[src/rtl/fetch_stage_if.sv]
`default_nettype none
// +----------------------------------------------------------------------------+
// | fetch_stage_if : instruction-memory request/grant/response bundle          |
// | Revision 1.0                                                               |
// +----------------------------------------------------------------------------+
interface fetch_stage_if #(
    parameter int unsigned WIDTH = 64
);
    logic             req;
    logic [WIDTH-1:0] addr;
    logic             gnt;
    logic             rvalid;
    logic [31:0]      rdata;

    modport master (output req, addr, input gnt, rvalid, rdata);
    modport slave  (input req, addr, output gnt, rvalid, rdata);
endinterface
`default_nettype wire

[src/rtl/fetch_stage.sv]
`default_nettype none
// +----------------------------------------------------------------------------+
// | fetch_stage : PC generation, single-outstanding imem fetch, IF/ID register |
// | Optional perf counters enabled by macro FETCH_PERF_CNT_EN                  |
// | Revision 1.0                                                               |
// +----------------------------------------------------------------------------+
module fetch_stage #(
    parameter int unsigned      WIDTH    = 64,
    parameter logic [WIDTH-1:0] RESET_PC = '0
) (
    input  wire logic         clk,
    input  wire logic         reset,
    fetch_stage_if.master     imem,
    input  wire logic         stall,
    input  wire logic         redirect,
    input  wire logic [WIDTH-1:0] redirect_pc,
    output logic              id_valid,
    output logic [31:0]       id_instr,
    output logic [WIDTH-1:0]  id_pc
`ifdef FETCH_PERF_CNT_EN
    ,
    output logic [31:0]       perf_fetched,
    output logic [31:0]       perf_stall,
    output logic [31:0]       perf_flush
`endif
);

    typedef enum logic [2:0] {
        S_IDLE = 3'd0,
        S_REQ  = 3'd1,
        S_WAIT = 3'd2,
        S_SKID = 3'd3,
        S_DROP = 3'd4
    } state_t;

    state_t           state_q, state_d;
    logic [WIDTH-1:0] pc_q, pc_d;
    logic [WIDTH-1:0] fetch_addr_q, fetch_addr_d;
    logic             req_q, req_d;
    logic             id_valid_q, id_valid_d;
    logic [31:0]      id_instr_q, id_instr_d;
    logic [WIDTH-1:0] id_pc_q, id_pc_d;
    logic [31:0]      skid_instr_q, skid_instr_d;
    logic [WIDTH-1:0] skid_pc_q, skid_pc_d;

    logic             id_load;
    logic [31:0]      load_instr;
    logic [WIDTH-1:0] load_pc;
    logic             id_free;

    assign id_free = !id_valid_q || !stall;

    always_comb begin
        state_d      = state_q;
        pc_d         = pc_q;
        fetch_addr_d = fetch_addr_q;
        id_valid_d   = id_valid_q;
        id_instr_d   = id_instr_q;
        id_pc_d      = id_pc_q;
        skid_instr_d = skid_instr_q;
        skid_pc_d    = skid_pc_q;
        id_load      = 1'b0;
        load_instr   = '0;
        load_pc      = '0;

        if (redirect) begin
            // Redirect beats stall and any same-cycle response; a granted
            // but unreturned fetch must still be drained through DROP.
            pc_d         = redirect_pc & ~WIDTH'(3);
            id_valid_d   = 1'b0;
            id_instr_d   = '0;
            id_pc_d      = '0;
            skid_instr_d = '0;
            skid_pc_d    = '0;
            case (state_q)
                S_REQ:   state_d = imem.gnt    ? S_DROP : S_REQ;
                S_WAIT:  state_d = imem.rvalid ? S_REQ  : S_DROP;
                S_DROP:  state_d = imem.rvalid ? S_REQ  : S_DROP;
                default: state_d = S_REQ;
            endcase
        end else begin
            case (state_q)
                S_IDLE: state_d = S_REQ;
                S_REQ: begin
                    if (imem.gnt) begin
                        fetch_addr_d = pc_q;
                        pc_d         = pc_q + WIDTH'(4);
                        state_d      = S_WAIT;
                    end
                end
                S_WAIT: begin
                    if (imem.rvalid) begin
                        if (id_free) begin
                            id_load    = 1'b1;
                            load_instr = imem.rdata;
                            load_pc    = fetch_addr_q;
                            state_d    = S_REQ;
                        end else begin
                            skid_instr_d = imem.rdata;
                            skid_pc_d    = fetch_addr_q;
                            state_d      = S_SKID;
                        end
                    end
                end
                S_SKID: begin
                    if (!stall) begin
                        id_load    = 1'b1;
                        load_instr = skid_instr_q;
                        load_pc    = skid_pc_q;
                        state_d    = S_REQ;
                    end
                end
                S_DROP: begin
                    if (imem.rvalid) begin
                        state_d = S_REQ;
                    end
                end
                default: state_d = S_IDLE;
            endcase

            if (id_load) begin
                id_valid_d = 1'b1;
                id_instr_d = load_instr;
                id_pc_d    = load_pc;
            end else if (!stall) begin
                id_valid_d = 1'b0;
                id_instr_d = '0;
                id_pc_d    = '0;
            end
        end

        req_d = (state_d == S_REQ);
    end

    always_ff @(posedge clk or negedge reset) begin
        if (!reset) begin
            state_q      <= S_IDLE;
            pc_q         <= RESET_PC;
            fetch_addr_q <= '0;
            req_q        <= 1'b0;
            id_valid_q   <= 1'b0;
            id_instr_q   <= '0;
            id_pc_q      <= '0;
            skid_instr_q <= '0;
            skid_pc_q    <= '0;
        end else begin
            state_q      <= state_d;
            pc_q         <= pc_d;
            fetch_addr_q <= fetch_addr_d;
            req_q        <= req_d;
            id_valid_q   <= id_valid_d;
            id_instr_q   <= id_instr_d;
            id_pc_q      <= id_pc_d;
            skid_instr_q <= skid_instr_d;
            skid_pc_q    <= skid_pc_d;
        end
    end

    assign imem.req  = req_q;
    assign imem.addr = pc_q;
    assign id_valid  = id_valid_q;
    assign id_instr  = id_instr_q;
    assign id_pc     = id_pc_q;

`ifdef FETCH_PERF_CNT_EN
    logic [31:0] perf_fetched_q, perf_fetched_d;
    logic [31:0] perf_stall_q, perf_stall_d;
    logic [31:0] perf_flush_q, perf_flush_d;

    // Counters stick at all-ones rather than wrapping.
    always_comb begin
        perf_fetched_d = perf_fetched_q + {31'b0, (id_load && (perf_fetched_q != '1))};
        perf_stall_d   = perf_stall_q + {31'b0, (stall && id_valid_q && (perf_stall_q != '1))};
        perf_flush_d   = perf_flush_q + {31'b0, (redirect && (perf_flush_q != '1))};
    end

    always_ff @(posedge clk or negedge reset) begin
        if (!reset) begin
            perf_fetched_q <= '0;
            perf_stall_q   <= '0;
            perf_flush_q   <= '0;
        end else begin
            perf_fetched_q <= perf_fetched_d;
            perf_stall_q   <= perf_stall_d;
            perf_flush_q   <= perf_flush_d;
        end
    end

    assign perf_fetched = perf_fetched_q;
    assign perf_stall   = perf_stall_q;
    assign perf_flush   = perf_flush_q;
`endif

endmodule
`default_nettype wire

[src/flat_wrapper.sv]
// flat-port wrapper written by rule: the top's interface ports become plain ports
module fetch_stage_flat 
#(
    parameter int unsigned      WIDTH    = 64,
    parameter logic [WIDTH-1:0] RESET_PC = '0
)
  (clk, reset, stall, redirect, redirect_pc, id_valid, id_instr, id_pc, imem_req, imem_addr, imem_gnt, imem_rvalid, imem_rdata);
  fetch_stage_if #(.WIDTH(WIDTH)) imem_i ();
  input  wire logic clk;
  input  wire logic reset;
  input  wire logic stall;
  input  wire logic redirect;
  input  wire logic [WIDTH-1:0] redirect_pc;
  output logic id_valid;
  output logic [31:0] id_instr;
  output logic [WIDTH-1:0] id_pc;
  output wire logic [$bits(imem_i.req)-1:0] imem_req;
  output wire logic [$bits(imem_i.addr)-1:0] imem_addr;
  input wire logic [$bits(imem_i.gnt)-1:0] imem_gnt;
  input wire logic [$bits(imem_i.rvalid)-1:0] imem_rvalid;
  input wire logic [$bits(imem_i.rdata)-1:0] imem_rdata;
  assign imem_req = imem_i.req;
  assign imem_addr = imem_i.addr;
  assign imem_i.gnt = imem_gnt;
  assign imem_i.rvalid = imem_rvalid;
  assign imem_i.rdata = imem_rdata;
  fetch_stage #(.WIDTH(WIDTH), .RESET_PC(RESET_PC)) u_core (.clk(clk), .reset(reset), .imem(imem_i), .stall(stall), .redirect(redirect), .redirect_pc(redirect_pc), .id_valid(id_valid), .id_instr(id_instr), .id_pc(id_pc));
endmodule
[config.mk]
export PLATFORM = asap7
export DESIGN_NAME = fetch_stage_flat
export DESIGN_NICKNAME = d
export VERILOG_FILES = /design/src/rtl/fetch_stage_if.sv /design/src/rtl/fetch_stage.sv /design/src/flat_wrapper.sv
export SDC_FILE = /design/constraint.sdc
export NUM_CORES = 1
export LEC_CHECK = 0
export BUFFER_PORTS_ARGS = -buffer_cell BUFx2_ASAP7_75t_R
export CAP_MARGIN = 10
export CORE_ASPECT_RATIO = 0.6
export CORE_MARGIN = 3
export CORE_UTILIZATION = 53
export CORNER = BC
export CTS_CLUSTER_DIAMETER = 30
export DETAILED_ROUTE_END_ITERATION = 10
export HOLD_SLACK_MARGIN = 12.0
export PLACE_DENSITY = 0.8
export SYNTH_ARGS = -nofsm -noshare
export SYNTH_HDL_FRONTEND = slang
export SYNTH_SLANG_ARGS = --single-unit
export TNS_END_PERCENT = 100
[constraint.sdc]
# times in ps, capacitances in fF
create_clock -name clk -period 220 [get_ports clk]
set_input_delay 33 -clock clk [delete_from_list [all_inputs] [get_ports clk]]
set_output_delay 33 -clock clk [all_outputs]
set_load 1 [all_outputs]
[asap7_excerpts/config.mk]
# Some lines of asap7/config.mk
# The design's config.mk overrides what is set with ?=.
export DONT_USE_CELLS          = *x1p*_ASAP7* *xp*_ASAP7*
export DONT_USE_CELLS          += SDF* ICG*
export IO_PLACER_H             ?= M4
export IO_PLACER_V             ?= M5
export MIN_ROUTING_LAYER       ?= M2
export MIN_CLK_ROUTING_LAYER   ?= M4
export MAX_ROUTING_LAYER       ?= M7
[asap7_excerpts/tech.lef]
# Some lines of asap7/lef/asap7_tech_1x_201209.lef
LAYER M2
  TYPE ROUTING ;
  DIRECTION HORIZONTAL ;
  WIDTH 0.018 ;
  PITCH 0.045 0.036 ;
END M2
LAYER M3
  TYPE ROUTING ;
  DIRECTION VERTICAL ;
  PITCH 0.036 ;
  WIDTH 0.018 ;
END M3
LAYER M4
  TYPE ROUTING ;
  DIRECTION HORIZONTAL ;
  PITCH 0.048 ;
  WIDTH 0.024 ;
END M4
LAYER M5
  TYPE ROUTING ;
  DIRECTION VERTICAL ;
  PITCH 0.048 ;
  WIDTH 0.024 ;
END M5
LAYER M6
  TYPE ROUTING ;
  DIRECTION HORIZONTAL ;
  PITCH 0.064 ;
  WIDTH 0.032 ;
END M6
LAYER M7
  TYPE ROUTING ;
  DIRECTION VERTICAL ;
  PITCH 0.064 ;
  WIDTH 0.032 ;
  TYPE ROUTING ;
  DIRECTION VERTICAL ;
END M7
# Some lines of asap7/lef/asap7sc7p5t_28_R_1x_220121a.lef
SITE asap7sc7p5t
  CLASS CORE ;
  SIZE 0.054 BY 0.270 ;
END asap7sc7p5t
[asap7_excerpts/setRC.tcl]
# Some lines of asap7/setRC.tcl
# kohm/um and fF/um, for estimates until the routed wires are extracted.
set_layer_rc -layer M2 -resistance 4.62311E-02 -capacitance 1.84542E-01
set_layer_rc -layer M3 -resistance 3.63251E-02 -capacitance 1.53955E-01
set_layer_rc -layer M4 -resistance 2.03083E-02 -capacitance 1.89434E-01
set_layer_rc -layer M5 -resistance 1.93005E-02 -capacitance 1.71593E-01
set_layer_rc -layer M6 -resistance 1.18619E-02 -capacitance 1.76146E-01
set_layer_rc -layer M7 -resistance 1.25311E-02 -capacitance 1.47030E-01
set_wire_rc -signal -resistance 3.23151E-02 -capacitance 1.73323E-01
set_wire_rc -clock -resistance 5.13971E-02 -capacitance 1.44549E-01
[asap7_excerpts/cells.lib]
/* Parts of the Liberty data used for synthesis and timing (excerpt, values as in the source). It
   holds, for a selection of cell families, the type with the most instances after synthesis (run
   1). Some cells of the worst setup path after synthesis (run 1) are included. Delay tables are
   given for some arcs of that path. Where several tables fit an arc's edges, the slowest sets its
   delay; tables that set no delay on this path are left out. Units and nominal conditions, the same
   in each file, are given once. Everything else is left out. */
/* asap7/lib/NLDM/asap7sc7p5t_AO_RVT_FF_nldm_211120.lib.gz */
library (asap7sc7p5t_AO_RVT_FF_nldm_211120) {
  delay_model : table_lookup;
  capacitive_load_unit (1,ff);
  leakage_power_unit : "1pW";
  time_unit : "1ps";
  voltage_unit : "1V";
  nom_temperature : 0;
  nom_voltage : 0.77;
  operating_conditions (PVT_0P77V_0C) {
    process : 1;
    temperature : 0;
    voltage : 0.77;
  }
  lu_table_template (delay_template_7x7_x1) {
    variable_1 : input_net_transition;
    variable_2 : total_output_net_capacitance;
  }
  cell (AO221x2_ASAP7_75t_R) {
    area : 0.16038;
    pin (Y) {
      direction : output;
      function : "(A1 * A2) + (B1 * B2) + (C)";
      timing () {
        related_pin : "C";
        timing_sense : positive_unate;
        timing_type : combinational;
        when : "(A1 * !A2 * B1 * !B2)";
        cell_fall (delay_template_7x7_x1) {
          index_1 ("5, 10, 20, 40, 80, 160, 320");
          index_2 ("1.44, 2.88, 5.76, 11.52, 23.04, 46.08, 92.16");
          values ( \
            "25.6064, 28.5583, 33.2913, 41.2124, 55.3756, 82.4121, 135.955", \
            "26.7387, 29.6882, 34.4328, 42.3714, 56.5423, 83.5727, 137.097", \
            "28.9955, 31.9456, 36.6931, 44.6344, 58.8086, 85.8477, 139.384", \
            "33.3838, 36.3963, 41.1634, 49.1109, 63.2917, 90.3277, 143.859", \
            "40.1241, 43.2219, 48.1509, 56.2182, 70.5526, 97.6654, 151.18", \
            "50.2115, 53.44, 58.479, 66.8725, 81.3144, 108.673, 162.223", \
            "64.9532, 68.5464, 74.2001, 82.969, 97.5562, 124.822, 178.409" \
          );
        }
      }
    }
    pin (A1) {
      direction : input;
      capacitance : 0.523944;
    }
    pin (A2) {
      direction : input;
      capacitance : 0.489429;
    }
    pin (B1) {
      direction : input;
      capacitance : 0.570629;
    }
    pin (B2) {
      direction : input;
      capacitance : 0.537131;
    }
    pin (C) {
      direction : input;
      capacitance : 0.533998;
    }
  }
}
/* asap7/lib/NLDM/asap7sc7p5t_INVBUF_RVT_FF_nldm_220122.lib.gz */
library (asap7sc7p5t_INVBUF_RVT_FF_nldm_211120) {
  lu_table_template (delay_template_7x7_x1) {
    variable_1 : input_net_transition;
    variable_2 : total_output_net_capacitance;
  }
  cell (BUFx6f_ASAP7_75t_R) {
    area : 0.1458;
    pin (Y) {
      direction : output;
      function : "A";
      timing () {
        related_pin : "A";
        timing_sense : positive_unate;
        timing_type : combinational;
        cell_fall (delay_template_7x7_x1) {
          index_1 ("5, 10, 20, 40, 80, 160, 320");
          index_2 ("2.88, 5.76, 11.52, 23.04, 46.08, 92.16, 184.32");
          values ( \
            "11.6621, 13.293, 16.0337, 20.8956, 30.1405, 48.369, 84.7359", \
            "13.3651, 14.9841, 17.745, 22.5971, 31.841, 50.0699, 86.4332", \
            "16.4406, 18.0847, 20.795, 25.6444, 34.9128, 53.1437, 89.5148", \
            "20.8547, 22.59, 25.426, 30.38, 39.6808, 57.9089, 94.2168", \
            "27.0463, 28.9333, 31.9833, 37.1106, 46.4456, 64.7215, 101.006", \
            "35.7222, 37.8226, 41.1084, 46.4533, 55.8543, 74.0139, 110.301", \
            "48.2373, 50.5824, 54.2681, 60.1279, 69.7688, 87.9994, 124.265" \
          );
        }
      }
    }
    pin (A) {
      direction : input;
      capacitance : 1.33316;
    }
  }
  cell (INVx1_ASAP7_75t_R) {
    area : 0.04374;
    leakage_power () {
      value : 32.6162;
    }
    pin (Y) {
      direction : output;
      function : "!A";
    }
    pin (A) {
      direction : input;
      capacitance : 0.683716;
    }
  }
}
/* asap7/lib/NLDM/asap7sc7p5t_SIMPLE_RVT_FF_nldm_211120.lib.gz */
library (asap7sc7p5t_SIMPLE_RVT_FF_nldm_250407) {
  cell (NAND2x1_ASAP7_75t_R) {
    area : 0.08748;
    cell_leakage_power : 73.0228;
    leakage_power () {
      value : 73.0228;
    }
    pin (Y) {
      direction : output;
      function : "(!A) + (!B)";
    }
    pin (A) {
      direction : input;
      capacitance : 1.07898;
    }
    pin (B) {
      direction : input;
      capacitance : 1.08055;
    }
  }
}
/* asap7/lib/NLDM/asap7sc7p5t_SEQ_RVT_FF_nldm_220123.lib */
library (asap7sc7p5t_SEQ_RVT_FF_nldm_220123) {
  cell (DFFASRHQNx1_ASAP7_75t_R) {
    area : 0.37908;
    leakage_power () {
      value : 190.671;
    }
    pin (QN) {
      direction : output;
      function : "IQN";
    }
    pin (CLK) {
      direction : input;
      capacitance : 0.503152;
    }
    pin (D) {
      direction : input;
      capacitance : 0.623429;
    }
    pin (RESETN) {
      direction : input;
      capacitance : 0.802909;
    }
    pin (SETN) {
      direction : input;
      capacitance : 1.16446;
    }
    ff (IQN,IQNN) {
      clear : "!SETN";
      clocked_on : "CLK";
      next_state : "!D";
      preset : "!RESETN";
    }
  }
}
* The excerpt's cells in the synthesized netlist (run 1)
** Cells by type
- INVx1 :: count 364, area of all instances 15.921 µm²
- DFFASRHQNx1 :: count 319, area of all instances 120.927 µm²
- NAND2x1 :: count 111, area of all instances 9.710 µm²
- BUFx6f :: count 2, area of all instances 0.292 µm²
- AO221x2 :: count 1, area of all instances 0.160 µm²
- types not in the excerpt (31) :: count 795, area of all instances 88.967 µm²
- total :: count 1592, area of all instances 235.977 µm²

* Worst setup path after synthesis (run 1), arc by arc
OpenSTA, ideal clock, no wires.
** Launch
- Path type :: reg2reg
- Launch clock arrival :: 0.0 ps
** Arcs
- DFFASRHQNx1 :: timing arc CLK->QN, edge in and out rise->fall, input transition 0.0 ps, fanout 7, output load 5.12 fF, cell delay 52.7 ps
- OR5x1 :: timing arc A->Y, edge in and out fall->fall, input transition 37.5 ps, fanout 2, output load 1.27 fF, cell delay 35.2 ps
- OR4x1 :: timing arc D->Y, edge in and out fall->fall, input transition 14.7 ps, fanout 3, output load 2.37 fF, cell delay 32.9 ps
- BUFx6f :: timing arc A->Y, edge in and out fall->fall, input transition 18.5 ps, fanout 10, output load 7.35 fF, cell delay 18.4 ps
- OR3x2 :: timing arc C->Y, edge in and out fall->fall, input transition 9.9 ps, fanout 8, output load 5.50 fF, cell delay 32.5 ps
- OA211x2 :: timing arc A2->Y, edge in and out fall->fall, input transition 20.4 ps, fanout 1, output load 0.53 fF, cell delay 25.0 ps
- AO221x2 :: timing arc C->Y, edge in and out fall->fall, input transition 9.0 ps, fanout 1, output load 0.62 fF, cell delay 24.8 ps
** End of the path
- Data arrival time :: 221.5 ps
- Required time :: 214.2 ps
- Setup slack :: -7.3 ps

==> metrics, run 1 <==
IO Port Bufs=259; post-route ant nets=0; Final Max Slew Viols=24; period utilization=118%; Worst setup EP type=flop; total global routing overflow=0; synthesized area=236 sq um; Root Buffer Master=BUFx8; syn avg cell area=0.148 sq um; Tmin final=259 ps; class of the worst hold path=input pin to flop; Detailed Routing Iterations Pass 1=4; critical path's top delay family=compound AO/OA/AOI/OAI gates; Worst-path clk slew=18 ps; flops & latches, synth=319; fill count=1,871; core box area=434 sq um; Max clock buf depth=3; WS Path Type=input pin to flop; status=finished, violations left; Post-Synthesis Cells=1,592; die width=33.2 um; failing checks=slew limit, setup timing; CP startpoint=redirect; drt first-iter violations=588; TritonCTS clock tree=built; Die ar.=743 sq um; part of the Yosys area used for sequential elements=51.2%; CP startpoint kind=input pin; Post-DP HPWL=4.87 mm; TNS Setup=-607 ps; Hold Vio Cnt, Final=0; Worst path most repeated cell=BUFx2; drt wl/cell=2.62 um; Reg2Reg Setup Slack=-15 ps; final worst slack=-38.7 ps; worst path cell trace=BUFx2 > BUFx2 > INVx3 > BUFx6f > OA211x2 > AO21x1 > BUFx2; I/O pin cnt=264; post-route clock skew=10.0 ps; Crit path depth=7; WL M3=3.35 mm; Rows=59; cell leakage power=0.169 uW; slowest CP cell=OA211x2; number of global-route vias before repair=18,100; top cell type by total area after synthesis=DFFASRHQNx1; via count=20,100; Cell Pwr Density=17,000 nW/um^2; share of cells above drive strength 1=46.5%; Critical Path RT=282 ps; Starting Density=54.4%; Worst-Margin Slew=330 ps; MaxCap Viol Count=0; WL M4=1.31 mm; die height=22.3 um; RR Startpoint=u_core.imem.addr[14]; nets=2,634; RSZ-0062 raised after global routing=true; Synth Warn #=1; CTS buffer count=16; most frequent cells in the layout=BUFx2, INVx1, DFFASRHQNx1, TIEHIx1, BUFx3; Finish-stage setup viols=78; critical path arrival=321 ps; H-tree Lvls=1; FMAX=3870 MHz; DRC violations left=0; Total GRT Usage=10.6%; Synth-to-Final Area Change=33.0%; Clk Latency, worst-skew pair=71 ps; final WL=7.05 mm; vias per cell=7.48; routed length on M2=2.06 mm; Reg2Reg Capture Point=u_core.imem.addr[54]; worst reg2reg path depth=6; final RePlAce weighted congestion=0.577; Worst VDD drop=0.0116 V; ANT cells=0; CP max stage delay=91 ps; relative slew slack=-3.12%; top cells by area, synth=DFFASRHQNx1, OA222x2, INVx1; Hold Slack=12.1 ps; CP endpoint=u_core.imem.addr[3]; Synth cell types=36; crit path buf inv count=5; largest net degree at the start of global routing=103; CTS Sinks=319; critical path peak fanout=102; top-area cell type share of the netlist area=51.2%; Final Cell Area=314 sq um; first-pass GRT wire length=10.3 mm; leading cell type in the layout, fill and taps excluded=BUFx2; dpl cell area=279 sq um
## worst min-delay path: stages
cell and delay (ps):
BUFx2 11, BUFx2 12, BUFx2 12, AND2x2 13
AO21x1 13
## routing by layer
layer / up-vias / track usage [%] / part of all wire (%)
M1: 6968 / - / -
M2: 10800 / 23.1 / 29
M3: 2069 / 21.3 / 48
M4: 239 / 4.49 / 19
M5: 4 / 2.88 / 4.7
M6: 0 / 0 / 0
M7: - / 0 / 0
## area by class of cell
class                      instances  area (sq um)  share of cell area, %
inverter                         364          16.3                   5.18
clock inverter                     2         0.175                 0.0557
sequential                       319           121                   38.5
multi-input combinational        794          91.2                   29.0
timing repair buffer             716          60.9                   19.4
clock buffer                      26          6.20                   1.97
tap                              148          4.32                   1.37
tie                              321          14.0                   4.47
## state kept, by name, indices dropped and copies added (netlist names), 3 cells and up
name and count:
u_core.state_q 3, u_core.imem.addr 62, u_core.id_pc 63, u_core.fetch_addr_q 62
u_core.skid_instr_q 32, u_core.skid_pc_q 63, u_core.id_instr 32
## cell usage after synthesis
library cell,number
AO22x1,1
OA21x2,64
OR5x1,24
AND3x1,7
OR4x1,56
AND5x1,2
AND4x1,6
NOR2x1,9
OR2x2,25
OA211x2,103
AO32x1,1
OA222x2,94
INVx1,364
BUFx6f,2
AND2x2,56
OR3x2,1
OA31x2,1
OR3x4,2
OR4x2,7
BUFx2,105
OAI22x1,1
TIEHIx1,1
NOR3x1,5
AO221x1,2
BUFx3,6
OAI21x1,24
AOI22x1,2
XNOR2x2,25
TIELOx1,1
AO221x2,1
AO31x2,23
DFFASRHQNx1,319
OR3x1,95
AO21x1,44
XNOR2x1,2
NAND2x1,111
## worst min path at each step
stage	start	to	slack, ps	cells after the start
2_1_floorplan	reset	u_core.fetch_addr_q[10]	16	0
3_3_place_gp	u_core.skid_pc_q[1]	u_core.id_pc[1]	38	1
3_5_place_dp	u_core.skid_pc_q[1]	u_core.id_pc[1]	39	1
4_1_cts	redirect_pc[16]	u_core.imem.addr[16]	12	5
5_1_grt	redirect_pc[40]	u_core.imem.addr[40]	12	5
6_report	redirect_pc[21]	u_core.imem.addr[21]	12	5
## report_power, final
group	leakage, uW	switching, uW	internal, uW
logic	0.128	826	839
registers	0.0342	208	1940
clock network	0.00613	753	779
total	0.169	1790	3560
## metrics by stage
| stage | total power (uW) | instances | util (%) | setup slack, ps |
|---|---|---|---|---|
| 6_report | 5350 | 2690 | 72.4 | -38.7 |
| 5_1_grt | 5480 | 2690 | 72.4 | -35.6 |
| 4_1_cts | 5250 | 2659 | 70.8 | -6.29 |
| 3_5_place_dp | 3620 | 2343 | 64.5 | -8.72 |
| 3_3_place_gp | 3590 | 2343 | 64.5 | -7.97 |
| 2_1_floorplan | 3210 | 1911 | - | -6.71 |
## cell families after synthesis
kind of cell	Yosys count	synth area share [%]
other	2	0.0371
and+or+nand+nor	406	16.0
buffers and inverters	477	10.3
AOI/OAI and AO/OA	361	20.5
DFF	319	51.2
xor gates and xnor gates	27	1.85
## timing repair
item | in CTS | in global routing
hold buffers | 277 | 2
setup buffers | 11 | 17
endpoints found under the setup margin | 34 | 193
gates cloned | 0 | 12
gates resized for setup | 2 | 93
hold endpoints to repair | 239 | 2
pin swaps | 21 | 67
(Power assumes the default switching activity.)
==> run 2, diff against run 1 <==
--- a/config.mk
+++ b/config.mk
@@ -15,6 +15,7 @@
 export DETAILED_ROUTE_END_ITERATION = 10
 export HOLD_SLACK_MARGIN = 12.0
 export PLACE_DENSITY = 0.8
+export SKIP_LAST_GASP = 1
 export SYNTH_ARGS = -nofsm -noshare
 export SYNTH_HDL_FRONTEND = slang
 export SYNTH_SLANG_ARGS = --single-unit
==> run 2 against run 1 <==
The run ends with setup timing unresolved. Sequential share of layout area rose by 0.072 points. Worst hold slack got worse by 0.97 ps. Non-clock buffer count did not move. Fmax rose by 11%. Combinational power barely moved. First-iteration DRC count rose by 1.9%.
==> metrics, run 2 (synthesis results as in run 1) <==
register share of total power=40.3%; Synth-to-Final Area Change=32.8%; Final Util=72.3%; nets=2,634; DRC violations left=0; FMAX=4280 MHz; number of global-route vias before repair=18,100; via count=20,100; Worst VDD drop=0.0115 V; Int Pwr=3550 uW; ANT cells=0; share of cells above drive strength 1=46.0%; Finish-stage setup viols=52; Comb power frac=31.0%; Detailed Routing Iterations Pass 1=4; Clk Latency, worst-skew pair=71 ps; post-route ant nets=0; CP startpoint kind=flop; class of the worst hold path=input pin to flop; Hold Vio Cnt, Final=0; WL M3=3.34 mm; final worst slack=-13.7 ps; die height=22.3 um; most frequent cells in the layout=BUFx2, INVx1, DFFASRHQNx1, TIEHIx1, BUFx3; IO Port Bufs=259; period utilization=106%; Die ar.=743 sq um; routed length on M2=2.03 mm; MaxCap Viol Count=0; largest net degree at the start of global routing=103; Sw Ratio=33.4%; die width=33.2 um; Cell Pwr Density=17,000 nW/um^2; vias per cell=7.49; relative slew slack=40.1%; total global routing overflow=0; drt first-iter violations=599; core box area=434 sq um; Worst-Margin Slew=192 ps; failing checks=setup timing; final WL=7.04 mm; switching pwr=1780 uW; Max clock buf depth=3; Total GRT Usage=10.6%; dpl cell area=279 sq um; critical path peak fanout=5; drt wl/cell=2.62 um; Tmin final=234 ps; CTS buffer count=16; status=finished, violations left; Rows=59; I/O pin cnt=264; Final Max Slew Viols=0; Worst-path clk slew=20 ps; cell leakage power=0.168 uW; Worst setup EP type=flop; RSZ-0062 raised after global routing=true; Hold Slack=11.1 ps; Root Buffer Master=BUFx8; Final Cell Area=313 sq um; Critical Path RT=270 ps; WS Path Type=flop to flop; Starting Density=54.4%; first-pass GRT wire length=10.3 mm; Post-DP HPWL=4.87 mm; clock power share=28.7%; TritonCTS clock tree=built; WL M4=1.33 mm; post-route clock skew=10.2 ps; critical path arrival=284 ps; leading cell type in the layout, fill and taps excluded=BUFx2; H-tree Lvls=1; final RePlAce weighted congestion=0.577; CTS Sinks=319
-- run 2: cell count changes in the layout (fill, tap and decap cells not counted) --
cell,previous run,this run
BUFx4f,4,2
INVx2,21,7
BUFx3,117,121
BUFx6f,35,32
INVx1,342,356
BUFx4,4,6
BUFx12f,16,15
-- run 2: stage by stage --
stage	TNS (ps)	cells	power, uW	setup slack [ps]
floorplan	-30.4	1911	3210	-6.71
global placement	-51.6	2343	3590	-7.97
detailed placement	-80.7	2343	3620	-8.72
CTS	-42.6	2659	5250	-6.29
global route	-590	2690	5470	-17.8
finish	-236	2690	5340	-13.7
-- run 2: final cells by class --
type / instances / area [sq um]
tie: 321 / 14.0
sequential: 319 / 121
fill: 1870 / 120
inverter: 364 / 16.1
timing repair buffer: 716 / 60.5
tap: 148 / 4.32
multi-input combinational: 794 / 91.2
clock inverter: 2 / 0.175
clock buffer: 26 / 6.20
-- run 2: worst max-delay path: stages, from the launching register on --
cell and delay, ps:
DFFASRHQNx1 48, BUFx3 18, OR4x1 25, OR4x2 40, OR5x1 42, XNOR2x2 26, AO21x1 13
-- run 2: path summary, 6_finish.rpt --
| kind | cells after the start | start | slack, ps | end |
|---|---|---|---|---|
| min reg2reg | 1 | u_core.skid_pc_q[1] | 35 | u_core.id_pc[1] |
| min | 5 | redirect_pc[16] | 11 | u_core.imem.addr[16] |
| max | 6 | u_core.imem.addr[21] | -14 | u_core.imem.addr[54] |
| max reg2reg | 6 | u_core.imem.addr[21] | -14 | u_core.imem.addr[54] |
| max in group asynchronous | 5 | reset | 115 | u_core.id_pc[37] |
| min in group asynchronous | 5 | reset | 16 | u_core.fetch_addr_q[32] |
-- run 2: metal layers --
| layer | global-route usage (%) | up-vias | part of all wire (%) |
|---|---|---|---|
| M7 | 0 | - | 0 |
| M6 | 0 | 0 | 0 |
| M5 | 2.88 | 2 | 4.7 |
| M4 | 4.49 | 251 | 19 |
| M3 | 21.3 | 2125 | 48 |
| M2 | 23.1 | 10800 | 29 |
| M1 | - | 6968 | - |
-- run 2: power groups by stage --
stage	logic (uW)	registers, uW	clock network [uW]
floorplan	1040	2170	0
global placement	1410	2180	0
detailed placement	1430	2180	0
CTS	1570	2150	1530
global route	1720	2160	1580
finish	1650	2150	1530
-- run 2: repair_timing --
action                                  CTS  global route
resized for setup                         2            69
hold buffers                            277             2
endpoints found under the hold margin   239             2
setup buffers                            11            17
gates cloned                              0            12
endpoints found under the setup margin   34           193
pin swaps                                21            51
==> run 3, diff against run 2 <==
--- a/config.mk
+++ b/config.mk
@@ -5,16 +5,17 @@
 export SDC_FILE = /design/constraint.sdc
 export NUM_CORES = 1
 export LEC_CHECK = 0
+export ABC_AREA = 1
 export BUFFER_PORTS_ARGS = -buffer_cell BUFx2_ASAP7_75t_R
 export CAP_MARGIN = 10
 export CORE_ASPECT_RATIO = 0.6
 export CORE_MARGIN = 3
-export CORE_UTILIZATION = 53
+export CORE_UTILIZATION = 60
 export CORNER = BC
 export CTS_CLUSTER_DIAMETER = 30
 export DETAILED_ROUTE_END_ITERATION = 10
 export HOLD_SLACK_MARGIN = 12.0
-export PLACE_DENSITY = 0.8
+export PLACE_DENSITY = 0.85
 export SKIP_LAST_GASP = 1
 export SYNTH_ARGS = -nofsm -noshare
 export SYNTH_HDL_FRONTEND = slang
==> constraint.sdc (replaced) <==
# times in ps, capacitances in fF
create_clock -name clk -period 270 [get_ports clk]
set_input_delay 40.5 -clock clk [delete_from_list [all_inputs] [get_ports clk]]
set_output_delay 40.5 -clock clk [all_outputs]
set_load 2 [all_outputs]
==> run 3 against run 2 <==
The flow still finishes with violations (setup timing). Sequential share of layout area shrank 0.21 points. Worst setup slack gained 0.68 ps. Critical path depth grew 1. Synthesized cell count grew 11%. Flip-flop and latch count is the same. Synthesized area grew 8.7%. First-iteration DRC count shrank 29%. Clock power shrank 19%. Core utilization grew 3.3 points. Global-route usage grew 0.25 points. Clock skew shrank 2.2 ps.
==> metrics, run 3 <==
CTS buffer count=16; area of the multi-input gates=113 sq um; Detailed Routing Iterations Pass 1=4; largest net degree at the start of global routing=95; Synth Flop Type=DFFASRHQNx1; total global routing overflow=0; RSZ-0062 raised after global routing=false; Worst-Margin Slew=259 ps; synthesized area=257 sq um; failing checks=setup timing; final worst slack=-13.1 ps; Cell Pwr Density=14,200 nW/um^2; Synth-to-Final Area Change=22.8%; most frequent cells in the layout=BUFx2, INVx1, DFFASRHQNx1, TIEHIx1; top cells by area, synth=DFFASRHQNx1, AOI22x1, INVx1; first-pass GRT wire length=10.1 mm; Synth cell types=29; critical path peak fanout=94; status=finished, violations left; CTS Sinks=319; share of cells above drive strength 1=28.1%; synth cell count leaders=INVx1, DFFASRHQNx1, NOR2x1; Worst setup EP type=flop; register area=121 sq um; I/O pin cnt=264; vias per cell=7.26; top-area cell type share of the netlist area=47.1%; Root Buffer Master=BUFx8; top cell type by total area after synthesis=DFFASRHQNx1; Max clock buf depth=3; die width=32.7 um; Post-Synthesis Cells=1,769; final RePlAce weighted congestion=0.599; Finish-stage setup viols=20; TritonCTS clock tree=built; FMAX=3530 MHz; hold path cells=4; class of the worst hold path=input pin to flop; drt first-iter violations=425; placed cell count=2,427; flops & latches, synth=319; fill count=1,943; cell leakage power=0.148 uW; Synth Warn #=1; relative slew slack=18.9%; Place WS=28.1 ps; Final Max Slew Viols=0; syn avg cell area=0.145 sq um; nets=2,640; Worst-path clk slew=18 ps; Hold Vio Cnt, Final=0; most frequent cell after synthesis=INVx1; Die ar.=720 sq um; number of global-route vias before repair=17,600; die height=22.0 um; period utilization=105%; Post-DP HPWL=4.97 mm; H-tree Lvls=1; Post-Layout Cell Count=2,694; post-route ant nets=0; hold_sp=imem_rdata[10]; WS Path Type=flop to flop; Pwr Total=4470 uW; Clk Latency, worst-skew pair=69 ps; Tmin final=283 ps; DRC violations left=0; Hold Slack=12.8 ps; RR Startpoint=u_core.state_q[1]; critical path arrival=333 ps; Total GRT Usage=10.8%; Worst VDD drop=0.00972 V; leading cell type in the layout, fill and taps excluded=BUFx2; post-route clock skew=7.98 ps; Critical Path RT=320 ps; worst reg2reg path depth=7; async set-reset flop share out of synthesis=100%; via count=19,500; end of the worst hold path=u_core.skid_instr_q[10]; Reg2Reg Capture Point=u_core.id_pc[26]; IO Port Bufs=259; CP startpoint kind=flop; Rows=58; MaxCap Viol Count=0; Reg2Reg Setup Slack=-13 ps; final WL=6.72 mm; ANT cells=0; Starting Density=61.5%; core box area=417 sq um; drt wl/cell=2.49 um; part of the Yosys area used for sequential elements=47.1%
run 3: cell types whose count changed in the layout (fill, tap and decap cells not counted), moves of 60 or more:
| cell | change |
|---|---|
| OR3x1 | -89 |
| BUFx3 | -105 |
| NOR2x1 | +140 |
| OA21x2 | -60 |
| OA222x2 | -94 |
| OA211x2 | -103 |
| AO21x1 | +64 |
| AOI22x1 | +108 |
| AO22x1 | +107 |
| OAI22x1 | +93 |
run 3: timing repair:
item / in CTS / in global routing
endpoints found under the setup margin: 0 / 2
hold endpoints to repair: 178 / 5
hold buffers: 233 / 5
gates resized for setup: 0 / 2
setup buffers: 0 / 1
run 3: final cells by class:
cell class                 instances  area share, %
clock buffer                      21           1.80
clock inverter                     7          0.352
inverter                         345           4.80
multi-input combinational       1005           35.9
sequential                       319           38.4
tap                              146           1.35
tie                              321           4.46
timing repair buffer             530           12.9
run 3: how the worst max path moves through the flow:
stage / start / endpoint
2_1_floorplan: u_core.imem.addr[2] / u_core.imem.addr[63]
3_3_place_gp: u_core.imem.addr[2] / u_core.imem.addr[51]
3_5_place_dp: u_core.imem.addr[2] / u_core.imem.addr[51]
4_1_cts: u_core.state_q[0] / u_core.id_instr[3]
5_1_grt: u_core.state_q[1] / u_core.id_pc[26]
6_report: u_core.state_q[1] / u_core.id_pc[26]
run 3: critical path: stages, from the launching register on:
cell         delay [ps]
DFFASRHQNx1          47
INVx1                13
AND3x2               28
INVx2                11
NOR2x2               12
BUFx24               25
AOI22x1              27
OAI22x1              19
run 3: metal layers:
| metal | wire (um) | GRT usage (%) | up-vias |
|---|---|---|---|
| M1 | - | - | 6976 |
| M2 | 2160 | 25.3 | 10500 |
| M6 | 3 | 0 | 0 |
| M5 | 286 | 2.50 | 12 |
| M4 | 1210 | 5.00 | 244 |
| M3 | 3060 | 20.4 | 1767 |
| M7 | 0 | 0 | - |
run 3: per-stage QoR:
| step | instance area, sq um | util, % | setup TNS, ps |
|---|---|---|---|
| after global placement | 291 | 69.8 | 0 |
| after CTS | 315 | 75.5 | 0 |
| after detailed placement | 291 | 69.8 | 0 |
| final | 315 | 75.6 | -106 |
| after global routing | 315 | 75.6 | 0 |
| after floorplan | 271 | - | 0 |
run 3: cells by family after synthesis:
| logic type | share of synthesized area [%] |
|---|---|
| simple gates | 19.6 |
| buf+inv | 8.85 |
| xor+xnor | 0.750 |
| other cells | 0.0341 |
| compound gates | 23.6 |
| flops | 47.1 |
run 3: report_power, final:
part	switching [uW]	internal, uW
sequential	201	1560
clock	634	607
combinational	899	565
total	1730	2740
